===== src/rtl/radar_frame_packer.sv =====
// Collects CHANNELS serial samples into one wide beat and tags it with row/column/frame
// indices and start/end markers, scanning frames in raster or column-major order.
module radar_frame_packer #(
    parameter int DATA_WIDTH   = 16,
    parameter int FRAME_NUM    = 4,
    parameter int IMG_ROWS     = 2048,
    parameter int IMG_COLS     = 2048,
    parameter int POINTS       = 2,
    parameter int CH_PER_POINT = 5,
    localparam int ROW_W       = $clog2(IMG_ROWS),
    localparam int COL_W       = $clog2(IMG_COLS),
    localparam int CHANNELS    = POINTS * CH_PER_POINT,
    localparam int FRM_W       = $clog2(FRAME_NUM + 1)
) (
    input  logic                           clock,
    input  logic                           reset,
    input  logic                           start,
    input  logic                           abort,
    input  logic [ROW_W:0]                 cfg_rows,
    input  logic [COL_W:0]                 cfg_cols,
    input  logic [FRM_W-1:0]               cfg_frames,
    input  logic                           cfg_col_major,
    input  logic                           in_valid,
    output logic                           in_ready,
    input  logic [DATA_WIDTH-1:0]          in_data,
    output logic                           out_valid,
    input  logic                           out_ready,
    output logic [DATA_WIDTH*CHANNELS-1:0] pixel_out,
    output logic [ROW_W-1:0]               row_idx,
    output logic [COL_W-1:0]               col_idx,
    output logic [FRM_W-1:0]               frame_idx,
    output logic [1:0]                     data_start,
    output logic [1:0]                     data_end,
    output logic                           busy,
    output logic                           done,
    output logic                           cfg_err
);

    typedef enum logic [1:0] {IDLE, FILL, EMIT, DONE} state_t;

    localparam int WORD_W = (CHANNELS > 1) ? $clog2(CHANNELS) : 1;
    localparam logic [WORD_W-1:0] LAST_WORD  = WORD_W'(CHANNELS - 1);
    localparam logic [ROW_W:0]    MAX_ROWS   = (ROW_W + 1)'(IMG_ROWS);
    localparam logic [COL_W:0]    MAX_COLS   = (COL_W + 1)'(IMG_COLS);
    localparam logic [COL_W:0]    PTS        = (COL_W + 1)'(POINTS);
    localparam logic [FRM_W-1:0]  MAX_FRAMES = FRM_W'(FRAME_NUM);

    state_t                         state_q, state_d;
    logic [ROW_W:0]                 rows_q, rows_d;
    logic [COL_W:0]                 cols_q, cols_d;
    logic [FRM_W-1:0]               frames_q, frames_d;
    logic                           col_major_q, col_major_d;
    logic [ROW_W-1:0]               row_q, row_d;
    logic [COL_W-1:0]               col_q, col_d;
    logic [FRM_W-1:0]               frame_q, frame_d;
    logic [WORD_W-1:0]              word_q, word_d;
    logic [DATA_WIDTH*CHANNELS-1:0] pixel_q, pixel_d;
    logic                           out_valid_q, out_valid_d;
    logic                           busy_q, busy_d;
    logic                           done_q, done_d;
    logic                           cfg_err_q, cfg_err_d;

    logic [ROW_W:0] row_nxt;
    logic [COL_W:0] col_nxt;
    logic           row_wrap, col_wrap, last_pos, last_beat, cfg_ok;

    // The final position is (rows-1, cols-POINTS) in both scan orders.
    assign row_nxt   = {1'b0, row_q} + 1'b1;
    assign col_nxt   = {1'b0, col_q} + PTS;
    assign row_wrap  = (row_nxt == rows_q);
    assign col_wrap  = (col_nxt == cols_q);
    assign last_pos  = row_wrap && col_wrap;
    assign last_beat = last_pos && (frame_q == frames_q - 1'b1);

    assign cfg_ok = (cfg_rows != '0) && (cfg_rows <= MAX_ROWS) &&
                    (cfg_cols != '0) && (cfg_cols <= MAX_COLS) &&
                    ((cfg_cols % PTS) == '0) &&
                    (cfg_frames != '0) && (cfg_frames <= MAX_FRAMES);

    always_comb begin
        // NOTE: every signal gets its hold value first so no path can infer a latch.
        state_d     = state_q;
        rows_d      = rows_q;
        cols_d      = cols_q;
        frames_d    = frames_q;
        col_major_d = col_major_q;
        row_d       = row_q;
        col_d       = col_q;
        frame_d     = frame_q;
        word_d      = word_q;
        pixel_d     = pixel_q;
        cfg_err_d   = 1'b0;

        case (state_q)
            IDLE: begin
                if (start) begin
                    if (cfg_ok) begin
                        rows_d      = cfg_rows;
                        cols_d      = cfg_cols;
                        frames_d    = cfg_frames;
                        col_major_d = cfg_col_major;
                        row_d       = '0;
                        col_d       = '0;
                        frame_d     = '0;
                        word_d      = '0;
                        state_d     = FILL;
                    end else begin
                        cfg_err_d = 1'b1;
                    end
                end
            end
            FILL: begin
                if (in_valid) begin
                    pixel_d[int'(word_q)*DATA_WIDTH +: DATA_WIDTH] = in_data;
                    if (word_q == LAST_WORD) begin
                        word_d  = '0;
                        state_d = EMIT;
                    end else begin
                        word_d = word_q + 1'b1;
                    end
                end
            end
            EMIT: begin
                if (out_ready) begin
                    if (!col_major_q) begin
                        if (col_wrap) begin
                            col_d = '0;
                            if (row_wrap) begin
                                row_d   = '0;
                                frame_d = frame_q + 1'b1;
                            end else begin
                                row_d = row_nxt[ROW_W-1:0];
                            end
                        end else begin
                            col_d = col_nxt[COL_W-1:0];
                        end
                    end else begin
                        if (row_wrap) begin
                            row_d = '0;
                            if (col_wrap) begin
                                col_d   = '0;
                                frame_d = frame_q + 1'b1;
                            end else begin
                                col_d = col_nxt[COL_W-1:0];
                            end
                        end else begin
                            row_d = row_nxt[ROW_W-1:0];
                        end
                    end
                    state_d = last_beat ? DONE : FILL;
                end
            end
            DONE: state_d = IDLE;
            default: state_d = IDLE;
        endcase

        // Abort wins over any same-cycle handshake and drops a partial word group.
        if (abort && (state_q != IDLE)) begin
            state_d = IDLE;
            word_d  = '0;
        end

        out_valid_d = (state_d == EMIT);
        busy_d      = (state_d != IDLE);
        done_d      = (state_d == DONE);
    end

    always_ff @(posedge clock) begin
        if (reset) begin
            state_q     <= IDLE;
            rows_q      <= '0;
            cols_q      <= '0;
            frames_q    <= '0;
            col_major_q <= 1'b0;
            row_q       <= '0;
            col_q       <= '0;
            frame_q     <= '0;
            word_q      <= '0;
            pixel_q     <= '0;
            out_valid_q <= 1'b0;
            busy_q      <= 1'b0;
            done_q      <= 1'b0;
            cfg_err_q   <= 1'b0;
        end else begin
            // NOTE: non-blocking updates so every flop samples the pre-edge values.
            state_q     <= state_d;
            rows_q      <= rows_d;
            cols_q      <= cols_d;
            frames_q    <= frames_d;
            col_major_q <= col_major_d;
            row_q       <= row_d;
            col_q       <= col_d;
            frame_q     <= frame_d;
            word_q      <= word_d;
            pixel_q     <= pixel_d;
            out_valid_q <= out_valid_d;
            busy_q      <= busy_d;
            done_q      <= done_d;
            cfg_err_q   <= cfg_err_d;
        end
    end

    assign in_ready  = (state_q == FILL);
    assign out_valid = out_valid_q;
    assign pixel_out = pixel_q;
    assign row_idx   = row_q;
    assign col_idx   = col_q;
    assign frame_idx = frame_q;
    assign busy      = busy_q;
    assign done      = done_q;
    assign cfg_err   = cfg_err_q;

    // Flags are gated by out_valid so they read zero outside a presented beat.
    always_comb begin
        data_start    = 2'b00;
        data_end      = 2'b00;
        data_start[0] = out_valid_q && (row_q == '0) && (col_q == '0);
        data_start[1] = data_start[0] && (frame_q == '0);
        data_end[0]   = out_valid_q && last_pos;
        data_end[1]   = data_end[0] && (frame_q == frames_q - 1'b1);
    end

endmodule


===== config.mk =====
export PLATFORM = ihp-sg13g2
export DESIGN_NAME = radar_frame_packer
export DESIGN_NICKNAME = d
export VERILOG_FILES = /design/src/rtl/radar_frame_packer.sv
export SDC_FILE = /design/constraint.sdc
export NUM_CORES = 1
export LEC_CHECK = 0
export ABC_CLOCK_PERIOD_IN_PS = 1700
export BUFFER_PORTS_ARGS = -buffer_cell sg13g2_buf_2
export CAP_MARGIN = 5
export CORE_ASPECT_RATIO = 1.2
export CORE_UTILIZATION = 50
export CTS_CLUSTER_SIZE = 6
export DETAILED_ROUTE_END_ITERATION = 10
export PLACE_DENSITY = 0.77
export RECOVER_POWER = 100
export SLEW_MARGIN = 40
export SYNTH_ARGS = -nofsm -noshare
export SYNTH_HDL_FRONTEND = slang
export SYNTH_SLANG_ARGS = --single-unit

===== constraint.sdc =====
create_clock -name clock -period 1.7 [get_ports clock]
set_clock_uncertainty 0.05 [all_clocks]
set_input_delay 0.17 -clock clock [delete_from_list [all_inputs] [get_ports clock]]
set_output_delay 0.17 -clock clock [all_outputs]
set_load 0.02 [all_outputs]

==> results of run 1 <==
==> power groups by stage <==
stage,Clock [mW],Combinational (mW),Sequential [mW]
after floorplan,0,0.162,7.16
after global placement,0,0.285,7.16
after detailed placement,0,0.290,7.16
after CTS,5.62,0.294,7.11
after global routing,5.83,0.340,7.11
final,5.60,0.308,7.11
==> worst register-to-register path: stages, from the launching register on <==
cell and delay [ps]:
sg13g2_dfrbpq_2 190, sg13g2_buf_1 70, sg13g2_and4_1 180, sg13g2_buf_1 110, sg13g2_xnor2_1 70, sg13g2_a221oi_1 220, sg13g2_nor4_1 90, sg13g2_buf_2 110
sg13g2_a21oi_2 130, sg13g2_buf_8 120, sg13g2_buf_16 70, sg13g2_nor2b_2 110, sg13g2_buf_1 90, sg13g2_nand2_2 50, sg13g2_a21oi_2 60
==> layout make-up <==
| class | count | area (um^2) |
|---|---|---|
| fill | 1983 | 12600 |
| sequential | 222 | 10900 |
| multi-input combinational | 876 | 8200 |
| timing repair buffer | 454 | 3710 |
| clock buffer | 57 | 2080 |
| tie | 223 | 1620 |
| inverter | 19 | 103 |
==> through the flow <==
step                setup slack, ps  utilization  hold slack [ps]  total power, mW
finish                         -236        0.679             27.5             13.0
global route                   -351        0.679             5.70             13.3
CTS                            -239        0.681             3.91             13.0
detailed placement            -77.9        0.621              237             7.45
global placement              -39.5        0.621              231             7.45
floorplan                     -81.9            -              217             7.32
==> cells in the final DEF (no fill, tap or decap), types with 4 or more instances in the layout <==
cell,instances
sg13g2_buf_1,353
sg13g2_nand2_1,335
sg13g2_tiehi,222
sg13g2_dfrbpq_1,214
sg13g2_a21oi_1,175
sg13g2_buf_2,94
sg13g2_buf_16,42
sg13g2_and2_1,39
sg13g2_mux2_1,37
sg13g2_nor2b_1,33
sg13g2_nand3_1,32
sg13g2_o21ai_1,25
sg13g2_nand2b_1,24
sg13g2_nor2_1,23
sg13g2_inv_1,19
sg13g2_nand4_1,19
sg13g2_nor3_1,17
sg13g2_a21oi_2,17
sg13g2_buf_8,17
sg13g2_xnor2_1,14
sg13g2_nor4_1,12
sg13g2_xor2_1,11
sg13g2_dfrbpq_2,8
sg13g2_and3_1,7
sg13g2_a21o_1,6
sg13g2_a221oi_1,6
sg13g2_a22oi_1,6
sg13g2_nor4_2,5
sg13g2_or2_1,5
sg13g2_or4_1,4
sg13g2_and4_1,4
sg13g2_nor3_2,4
sg13g2_nand2_2,4
sg13g2_buf_4,4
==> per-layer routing <==
| layer | wire length [um] | up-vias | part of all wire | GRT usage |
|---|---|---|---|---|
| Metal5 | 0 | - | 0 | 0 |
| Metal4 | 1910 | 0 | 0.037 | 0.00167 |
| Metal3 | 21700 | 307 | 0.42 | 0.176 |
| Metal2 | 27500 | 4754 | 0.54 | 0.317 |
| Metal1 | - | 5279 | - | - |
==> worst max-delay path by stage <==
stage / endpoint / slack (ps) / cells past startpoint
after floorplan: frame_idx[2]$_SDFFE_PP0P_ / -80 / 10
after global placement: frame_idx[2]$_SDFFE_PP0P_ / -40 / 11
after detailed placement: frame_idx[2]$_SDFFE_PP0P_ / -80 / 11
after CTS: data_end[1] / -240 / 11
after global routing: data_end[1] / -350 / 11
final: data_end[1] / -240 / 11
==> repair_timing <==
action,CTS,global route
resized for setup,25,27
endpoints found under the setup margin,27,61
hold buffers,1,0
endpoints found under the hold margin,2,0
pin swaps,18,25
setup buffers,13,13
==> cell families (layout without fill, tap and decap cells) <==
logic type                Yosys count  count (layout)
muxes                              37              37
buffers and inverters             131             530
other                               2             223
and+or+nand+nor                   578             578
AOI/OAI and AO/OA                 236             236
xor gates and xnor gates           25              25
DFF                               222             222
==> state kept, by name (all words and copies together) (netlist names) <==
| register | cells |
|---|---|
| done | 1 |
| busy | 1 |
| rows_q | 12 |
| cols_q | 12 |
| pixel_out | 160 |
| col_idx | 10 |
| row_idx | 11 |
| frames_q | 3 |
| out_valid | 1 |
| frame_idx | 3 |
| cfg_err | 1 |
| col_major_q | 1 |
| state_q | 2 |
| word_q | 4 |
==> flow_metrics.py, run 1 <==
metrics = {
    "worst_setup_path": {
        "reg2reg_slack_ps": -140,
        "timing.rr.end": "row_idx[0]$_SDFFE_PP0P_",
        "criticalPathCategory": "register to output pin",
        "worst_path_largest_cell_delay_ps": 190,
        "critPathCaptureType": "output pin",
        "worstSetupStartpoint": "row_idx[0]$_SDFFE_PP0P_",
        "cp_max_fo": 4,
        "rr_worst_depth": 14,
        "crit_family": "simple AND/OR/NAND/NOR gates",
        "cp-start-kind": "register",
        "critical_path.reg2reg.startpoint": "row_idx[0]$_SDFFE_PP0P_",
        "worst_path_slowest_cell": "sg13g2_dfrbpq_2",
        "critical_path_required_ps": 1480,
        "arrival_ps": 1720,
        "crit_path_frequent_cell": "sg13g2_buf_1",
        "worstPathCellList": "buf_1 -> and4_1 -> buf_1 -> nand2b_1 -> xnor2_1 -> nor3_1 -> nand3_1 -> buf_1 -> nor3_2 -> and2_2 -> buf_8",
        "path_buf_inv": 4,
    },
    "routing": {
        "final_antenna_net_count": 0,
        "drt_pass_1_iters": 5,
        "route.detailed.wl_per_inst_um": 27.6,
        "first_iter_violations": 693,
        "drc": 0,
        "postRouteWirelength_mm": 51.1,
        "via_per_inst": 5.59,
        "route.vias.total": 10340,
    },
    "grt": {
        "global_route.overflow_total": 0,
        "grt_pass1_vias": 10338,
        "track_usage": 0.120,
        "grt_pass1_wl_mm": 75.8,
        "number_of_antenna_violations_at_the_first_check_in_global_routing": 0,
        "grt_start_max_net_pins": 9,
    },
    "synthesis": {
        "yosys.cell_count.top_type": "sg13g2_nand2_1",
        "yosys-mux-area-fraction": 0.0337,
        "synth_compound_gate_area_share": 0.112,
        "yosys.area.top_type_share": 0.546,
        "syn_area_mm2": 0.0199,
        "synth_simple_gate_area_frac": 0.239,
        "synth-seq-cells": 222,
        "synth-seq-area-share": 0.546,
        "ys.flop_type": "sg13g2_dfrbpq_1",
        "syn_avg_cell_area_um2": 16.2,
        "netlist-cell-type-count": 35,
        "syn-instance-count": 1231,
        "synth.top_cells.by_area": "sg13g2_dfrbpq_1 55%, sg13g2_nand2_1 12%, sg13g2_a21oi_1 8.6%",
        "yosysWarnings": 1,
        "xor_xnor_fraction_of_synth_area": 0.0182,
        "main_combinational_cell_family_by_area_after_synthesis": "simple AND/OR/NAND/NOR gates",
        "post_synth_most_frequent_cells": "337 x sg13g2_nand2_1, 222 x sg13g2_dfrbpq_1, 189 x sg13g2_a21oi_1",
        "synth_top_cell_by_area": "sg13g2_dfrbpq_1",
    },
    "power_and_ir_drop": {
        "power.ir.vdd_worst_mv": 25.2,
        "pwr-share-clk": 0.430,
        "leakagePower_nw": 930,
        "switchingPower_mw": 1.98,
        "power.density_cell_area_mw_per_mm2": 489,
        "combPwrFrac": 0.024,
        "share_seq_of_total_power": 0.546,
        "switching_share": 0.152,
        "power_report.internal_total_mw": 11.0,
    },
    "cts": {
        "cts-root-to-sink-buffers": 3,
        "path_clk_slew_ps": 20,
        "tritoncts.num_buffers": 46,
        "h-tree-depth": 3,
        "tritoncts": "done",
        "ctsRootBufferMaster": "sg13g2_buf_8",
        "clock-sinks": 222,
        "clock_latency_ps": 300,
    },
    "floorplan": {
        "total_i_o_pin_count": 244,
        "design.die.area_mm2": 0.0551,
        "die-height_um": 254,
        "die_width_um": 217,
        "initial_util": 0.509,
        "well_tap_count": 0,
        "core_area_mm2": 0.0392,
        "row_count": 57,
    },
    "timing": {
        "final_critical_path_setup_slack_ps": -236,
        "rsz0062_at_grt": "yes",
        "final_hold_viol_count": 0,
        "fanout_violations": 0,
        "post-route-period-util": 1.14,
        "setup_viol_count_final": 27,
        "timing.fmax_mhz": 517,
        "drv_slew": 0,
        "worst_slew_pin_slew_ps": 711,
        "max_slew_margin": 0.716,
        "timing.final.crit_period_ps": 1940,
        "setup_tns_ps": -2710,
    },
    "placement": {
        "numPortBuffers": 242,
        "hpwlAfterDp_mm": 39.6,
        "numPlacedInstances": 1770,
        "placed_cell_area_mm2": 0.0243,
        "routabilityCongestion": 0.555,
    },
    "job": {
        "maxCapViolCount": 0,
    },
    "final_layout": {
        "area.growth.synth_to_final_pct": 33.4,
        "final_area_mm2": 0.0266,
        "design.final.nets": 1892,
        "final_layout_size_suffix_gt1_frac": 0.110,
        "num_antenna_cells": 0,
        "layout.cells.non_filler": 1851,
    },
    "outcome": {
        "run_status": "complete, but fails checks",
        "failed_checks": "setup timing",
    },
    "worst_hold_path": {
        "hp-class": "input pin to register",
        "sink_of_the_worst_hold_path": "pixel_out[73]$_SDFFE_PP0P_",
        "hold_path_startpoint": "in_data[9]",
        "worstHoldPathCells": 3,
    },
}
(Power assumes the default switching activity.)
==> run 2, diff against run 1 <==
Settings changed: CAP_MARGIN 5 to 20, CORE_UTILIZATION 50 to 25, PLACE_DENSITY 0.77 to 0.43.
==> run 2 against run 1 <==
Net effect: the run still ends with setup timing unresolved; global-route usage shrank 4.6 points; combinational power grew 6%; fmax shrank 4.4%; worst setup slack lost 89 ps; critical path depth shrank 1; sequential power is essentially flat; via count shrank 1.3%; register-to-register slack lost 180 ps; die area grew 83%; critical path type unchanged; critical endpoint unchanged; largest cell class unchanged; highest routed layer unchanged.
==> flow_metrics.py, run 2 (synthesized netlist as in run 1, its figures left out) <==
metrics = {
    "outcome": {
        "run_status": "complete, but fails checks",
        "failed_checks": "setup timing",
    },
    "placement": {
        "preCtsSetupSlack_ps": -135,
        "hpwlAfterDp_mm": 45.6,
        "numPortBuffers": 242,
        "placed_cell_area_mm2": 0.0245,
        "routabilityCongestion": 0.551,
    },
    "grt": {
        "track_usage": 0.0742,
        "grt_pass1_wl_mm": 83.2,
        "global_route.overflow_total": 0,
        "number_of_antenna_violations_at_the_first_check_in_global_routing": 0,
        "grt_pass1_vias": 10696,
        "grt_start_max_net_pins": 9,
    },
    "cts": {
        "clock_latency_ps": 270,
        "tritoncts.num_buffers": 46,
        "tritoncts": "done",
        "h-tree-depth": 3,
        "path_clk_slew_ps": 20,
        "cts-root-to-sink-buffers": 3,
        "clock-sinks": 222,
        "ctsRootBufferMaster": "sg13g2_buf_16",
    },
    "timing": {
        "final_critical_path_setup_slack_ps": -324,
        "timing.fmax_mhz": 494,
        "timing.final.crit_period_ps": 2020,
        "drv_slew": 0,
        "rsz0062_at_grt": "yes",
        "max_slew_margin": 0.760,
        "post-route-period-util": 1.19,
        "fanout_violations": 0,
        "worst_slew_pin_slew_ps": 601,
        "setup_viol_count_final": 38,
        "final_hold_viol_count": 0,
    },
    "floorplan": {
        "row_count": 81,
        "initial_util": 0.253,
        "core_area_mm2": 0.0788,
        "die_width_um": 293,
        "die-height_um": 344,
        "total_i_o_pin_count": 244,
        "design.die.area_mm2": 0.101,
        "well_tap_count": 0,
    },
    "final_layout": {
        "multiInputGateArea_mm2": 0.00822,
        "area.growth.synth_to_final_pct": 37.0,
        "finish.utilization": 0.347,
        "final_layout_size_suffix_gt1_frac": 0.113,
        "design.final.nets": 1938,
        "layout.area.seq_mm2": 0.0109,
        "final.fill_count": 5274,
        "final_common_cell": "sg13g2_buf_1",
        "commonest_cells_after_routing_fill_and_taps_aside": "399 x sg13g2_buf_1, 338 x sg13g2_nand2_1, 222 x sg13g2_tiehi",
        "final_area_mm2": 0.0273,
        "num_antenna_cells": 0,
        "largest_reg_flops": 160,
    },
    "power_and_ir_drop": {
        "leakagePower_nw": 3320,
        "power.ir.vdd_worst_mv": 12.0,
        "power.density_cell_area_mw_per_mm2": 498,
        "power.total_mw": 13.6,
    },
    "routing": {
        "postRouteWirelength_mm": 57.8,
        "drt_pass_1_iters": 4,
        "route.detailed.wl_per_inst_um": 30.4,
        "via_per_inst": 5.37,
        "route.vias.total": 10203,
        "drc": 0,
        "first_iter_violations": 499,
        "final_antenna_net_count": 0,
    },
    "worst_setup_path": {
        "critical_path.reg2reg.startpoint": "col_idx[2]$_SDFFE_PP0P_",
        "worstPathCellList": "buf_8 -> nand4_1 -> nor2_1 -> a221oi_1 -> buf_1 -> nor4_2 -> nand4_1 -> nor3_2 -> and2_2 -> buf_8",
        "arrival_ps": 1800,
        "worst_path_slowest_cell": "sg13g2_dfrbpq_2",
        "critPathCaptureType": "output pin",
        "crit_family": "simple AND/OR/NAND/NOR gates",
        "critical_path_required_ps": 1480,
        "cp-start-kind": "register",
        "path_buf_inv": 3,
        "criticalPathCategory": "register to output pin",
        "cp_max_fo": 3,
        "worst_path_largest_cell_delay_ps": 190,
        "worstSetupStartpoint": "col_idx[2]$_SDFFE_PP0P_",
    },
    "worst_hold_path": {
        "hp-class": "input pin to register",
        "hold_path_startpoint": "in_data[15]",
    },
    "job": {
        "maxCapViolCount": 0,
    },
}
run 2: timing repair:
action,CTS,global route
hold buffers,0,0
pin swaps,34,16
setup buffers,60,17
gates resized for setup,38,34
endpoints found under the setup margin,36,100
run 2: where the power goes:
group | switching (mW) | total (mW) | internal, mW
Clock | 1.90 | 6.16 | 4.25
Combinational | 0.219 | 0.325 | 0.106
Sequential | 0.00783 | 7.11 | 7.10
Total | 2.13 | 13.6 | 11.5
run 2: per-stage QoR:
step	hold WS, ps	cells	TNS (ps)
2_1_floorplan	217	1452	-676
3_3_place_gp	233	1782	-1600
3_5_place_dp	233	1782	-1820
4_1_cts	18.9	1889	-4190
5_1_grt	34.7	1899	-16340
6_report	61.4	1899	-2830
run 2: final timing paths:
path	endpoint	slack [ps]	cells after the start
max	data_end[1]	-320	10
min	pixel_out[143]$_SDFFE_PP0P_	60	3
max reg2reg	col_idx[5]$_SDFFE_PP0P_	-320	22
min reg2reg	cols_q[0]$_SDFFE_PP0P_	240	1
run 2: layer usage:
layer   global-route usage  part of all wire  up-vias  wire length (um)
Metal1                   -                 -     5385                 -
Metal2               0.181              0.53     4703             30800
Metal3               0.120              0.45      115             26200
Metal4             0.00106             0.013        0               769
Metal5                   0                 0        -                 0
run 2: final cells by class:
cell class / count / area share
sequential: 222 / 0.399
multi-input combinational: 876 / 0.301
timing repair buffer: 500 / 0.153
clock buffer: 59 / 0.0840
tie: 223 / 0.0593
inverter: 19 / 0.00385
run 2: worst register-to-register path, stage delays in order (launching register included):
cell and delay, ps:
sg13g2_dfrbpq_2 190, sg13g2_buf_8 80, sg13g2_nand4_1 200, sg13g2_buf_1 110
sg13g2_buf_1 60, sg13g2_buf_1 70, sg13g2_buf_1 70, sg13g2_buf_2 90
sg13g2_buf_8 80, sg13g2_buf_8 70, sg13g2_buf_8 70, sg13g2_buf_8 70
sg13g2_buf_1 60, sg13g2_buf_1 70, sg13g2_buf_1 70, sg13g2_buf_1 60
sg13g2_buf_1 60, sg13g2_buf_1 60, sg13g2_buf_1 60, sg13g2_buf_1 60
sg13g2_buf_1 60, sg13g2_a22oi_1 80, sg13g2_o21ai_1 70
==> run 3, diff against run 2 <==
--- a/config.mk
+++ b/config.mk
@@ -6,5 +6,5 @@
 export NUM_CORES = 1
 export LEC_CHECK = 0
-export ABC_CLOCK_PERIOD_IN_PS = 1700
+export ABC_CLOCK_PERIOD_IN_PS = 2400
 export BUFFER_PORTS_ARGS = -buffer_cell sg13g2_buf_2
 export CAP_MARGIN = 20
@@ -13,5 +13,5 @@
 export CTS_CLUSTER_SIZE = 6
 export DETAILED_ROUTE_END_ITERATION = 10
-export PLACE_DENSITY = 0.43
+export PLACE_DENSITY = 0.42
 export RECOVER_POWER = 100
 export SLEW_MARGIN = 40
==> constraint.sdc (replaced) <==
create_clock -name clock -period 2.4 [get_ports clock]
set_clock_uncertainty 0.05 [all_clocks]
set_input_delay 0.24 -clock clock [delete_from_list [all_inputs] [get_ports clock]]
set_output_delay 0.24 -clock clock [all_outputs]
set_load 0.05 [all_outputs]
==> run 3 against run 2 <==
Net effect: the run now ends clean; wire length fell by 1.3%; final cell count fell by 8.4%; largest cell class unchanged; flip-flop and latch count did not move; worst hold slack improved by 71 ps; clock power fell by 30%; critical path depth did not move; worst setup slack improved by 480 ps.
==> flow_metrics.py, run 3 (synthesized netlist as in run 1, its figures left out) <==
metrics = {
    "outcome": {
        "run_status": "finished clean",
    },
    "grt": {
        "top_usage_layer": "Metal2",
        "grt_start_max_net_pins": 9,
        "globalRoutemetal3Util": 0.121,
        "track_usage": 0.0737,
        "number_of_antenna_violations_at_the_first_check_in_global_routing": 0,
        "grt_use_metal2": 0.179,
        "grt_pass1_wl_mm": 82.1,
        "grt_pass1_vias": 10186,
        "metal4_resource_use_gr": 0,
        "global_route.overflow_total": 0,
    },
    "routing": {
        "route.detailed.wl_per_inst_um": 32.8,
        "drt_pass_1_iters": 4,
        "via_per_inst": 5.49,
        "first_iter_violations": 459,
        "postRouteWirelength_mm": 57.0,
        "drc": 0,
        "route.vias.total": 9552,
        "final_antenna_net_count": 0,
    },
    "timing": {
        "setup_viol_count_final": 0,
        "fanout_violations": 0,
        "setup_tns_ps": 0,
        "rsz0062_at_grt": "no",
        "post-route-period-util": 0.934,
        "timing.fmax_mhz": 446,
        "worst_slew_pin_slew_ps": 791,
        "max_slew_margin": 0.684,
        "final_critical_path_setup_slack_ps": 159,
        "timing.final.crit_period_ps": 2240,
        "drv_slew": 0,
        "fin_worst_hold_slack_ps": 133,
        "final_hold_viol_count": 0,
    },
    "cts": {
        "clock-sinks": 222,
        "path_clk_slew_ps": 20,
        "tritoncts.num_buffers": 46,
        "post_cts_hold_buffer_count": 0,
        "cts-root-to-sink-buffers": 3,
        "tritoncts": "done",
        "h-tree-depth": 3,
        "ctsRootBufferMaster": "sg13g2_buf_16",
        "clock_latency_ps": 270,
    },
    "floorplan": {
        "total_i_o_pin_count": 244,
        "initial_util": 0.253,
        "die_width_um": 293,
        "core_area_mm2": 0.0788,
        "row_count": 81,
        "die-height_um": 344,
        "design.die.area_mm2": 0.101,
        "well_tap_count": 0,
    },
    "worst_setup_path": {
        "critical_path_required_ps": 2480,
        "cp_max_fo": 8,
        "critPathCaptureType": "register",
        "arrival_ps": 2320,
        "cp-start-kind": "register",
        "criticalPathCategory": "register to register",
    },
    "final_layout": {
        "final_layout_size_suffix_gt1_frac": 0.0615,
        "final_common_cell": "sg13g2_nand2_1",
        "design.final.nets": 1788,
        "commonest_cells_after_routing_fill_and_taps_aside": "339 x sg13g2_nand2_1, 300 x sg13g2_buf_1, 222 x sg13g2_dfrbpq_1, 222 x sg13g2_tiehi, 190 x sg13g2_a21oi_1",
        "layout.cells.non_filler": 1739,
        "num_antenna_cells": 0,
        "largest_reg_flops": 160,
        "area.growth.synth_to_final_pct": 27.9,
    },
    "power_and_ir_drop": {
        "power.total_mw": 9.55,
        "power.ir.vdd_worst_mv": 8.65,
        "leakagePower_nw": 3410,
        "power.density_cell_area_mw_per_mm2": 374,
    },
    "placement": {
        "hpwlAfterDp_mm": 44.6,
        "numPortBuffers": 242,
        "numPlacedInstances": 1689,
        "routabilityCongestion": 0.539,
        "preCtsSetupSlack_ps": 199,
    },
    "worst_hold_path": {
        "hp-class": "input pin to register",
    },
    "job": {
        "maxCapViolCount": 0,
    },
}
[run 3: report_power, final]
group / internal (mW) / switching, mW / total, mW
Combinational: 0.0602 / 0.156 / 0.217
Sequential: 5.03 / 0.00606 / 5.04
Clock: 2.96 / 1.33 / 4.29
Total: 8.05 / 1.49 / 9.55
[run 3: path summary, 6_finish.rpt]
path | endpoint | from | cells after the start | slack [ps]
worst min register to register | cols_q[0]$_SDFFE_PP0P_ | cols_q[0]$_SDFFE_PP0P_ | 1 | 240
worst max register to register | row_idx[4]$_SDFFE_PP0P_ | col_idx[4]$_SDFFE_PP0P_ | 10 | 160
worst max-delay path | row_idx[4]$_SDFFE_PP0P_ | col_idx[4]$_SDFFE_PP0P_ | 10 | 160
worst min-delay path | pixel_out[79]$_SDFFE_PP0P_ | in_data[15] | 3 | 130
[run 3: cell type report]
cell class | count | area [um^2]
fill | 5311 | 53300
sequential | 222 | 10900
multi-input combinational | 876 | 8050
timing repair buffer | 350 | 2630
clock buffer | 49 | 2220
tie | 223 | 1620
inverter | 19 | 103
[run 3: repair_timing]
item / CTS / global route
setup endpoints to repair: 0 / 6
resized for setup: 0 / 3
setup buffers: 0 / 1
hold endpoints to repair: 0 / 0
[run 3: metal layers]
metal,part of all wire,wire [um]
Metal2,0.53,30300
Metal3,0.46,26100
Metal4,0.011,620
Metal5,0,0
[run 3: worst max-delay path, stage by stage (launching register included)]
cell,delay (ps)
sg13g2_dfrbpq_1,260
sg13g2_and4_1,240
sg13g2_buf_2,130
sg13g2_xnor2_1,70
sg13g2_a221oi_1,290
sg13g2_nor3_1,160
sg13g2_a21oi_1,270
sg13g2_a21o_1,270
sg13g2_buf_1,180
sg13g2_o21ai_1,100
sg13g2_a21oi_1,90
[run 3: per-stage QoR]
stage	area (um^2)	utilization
3_5_place_dp	23600	0.300
4_1_cts	25800	0.328
6_report	25500	0.324
3_3_place_gp	23600	0.300
5_1_grt	25500	0.324
2_1_floorplan	21600	-
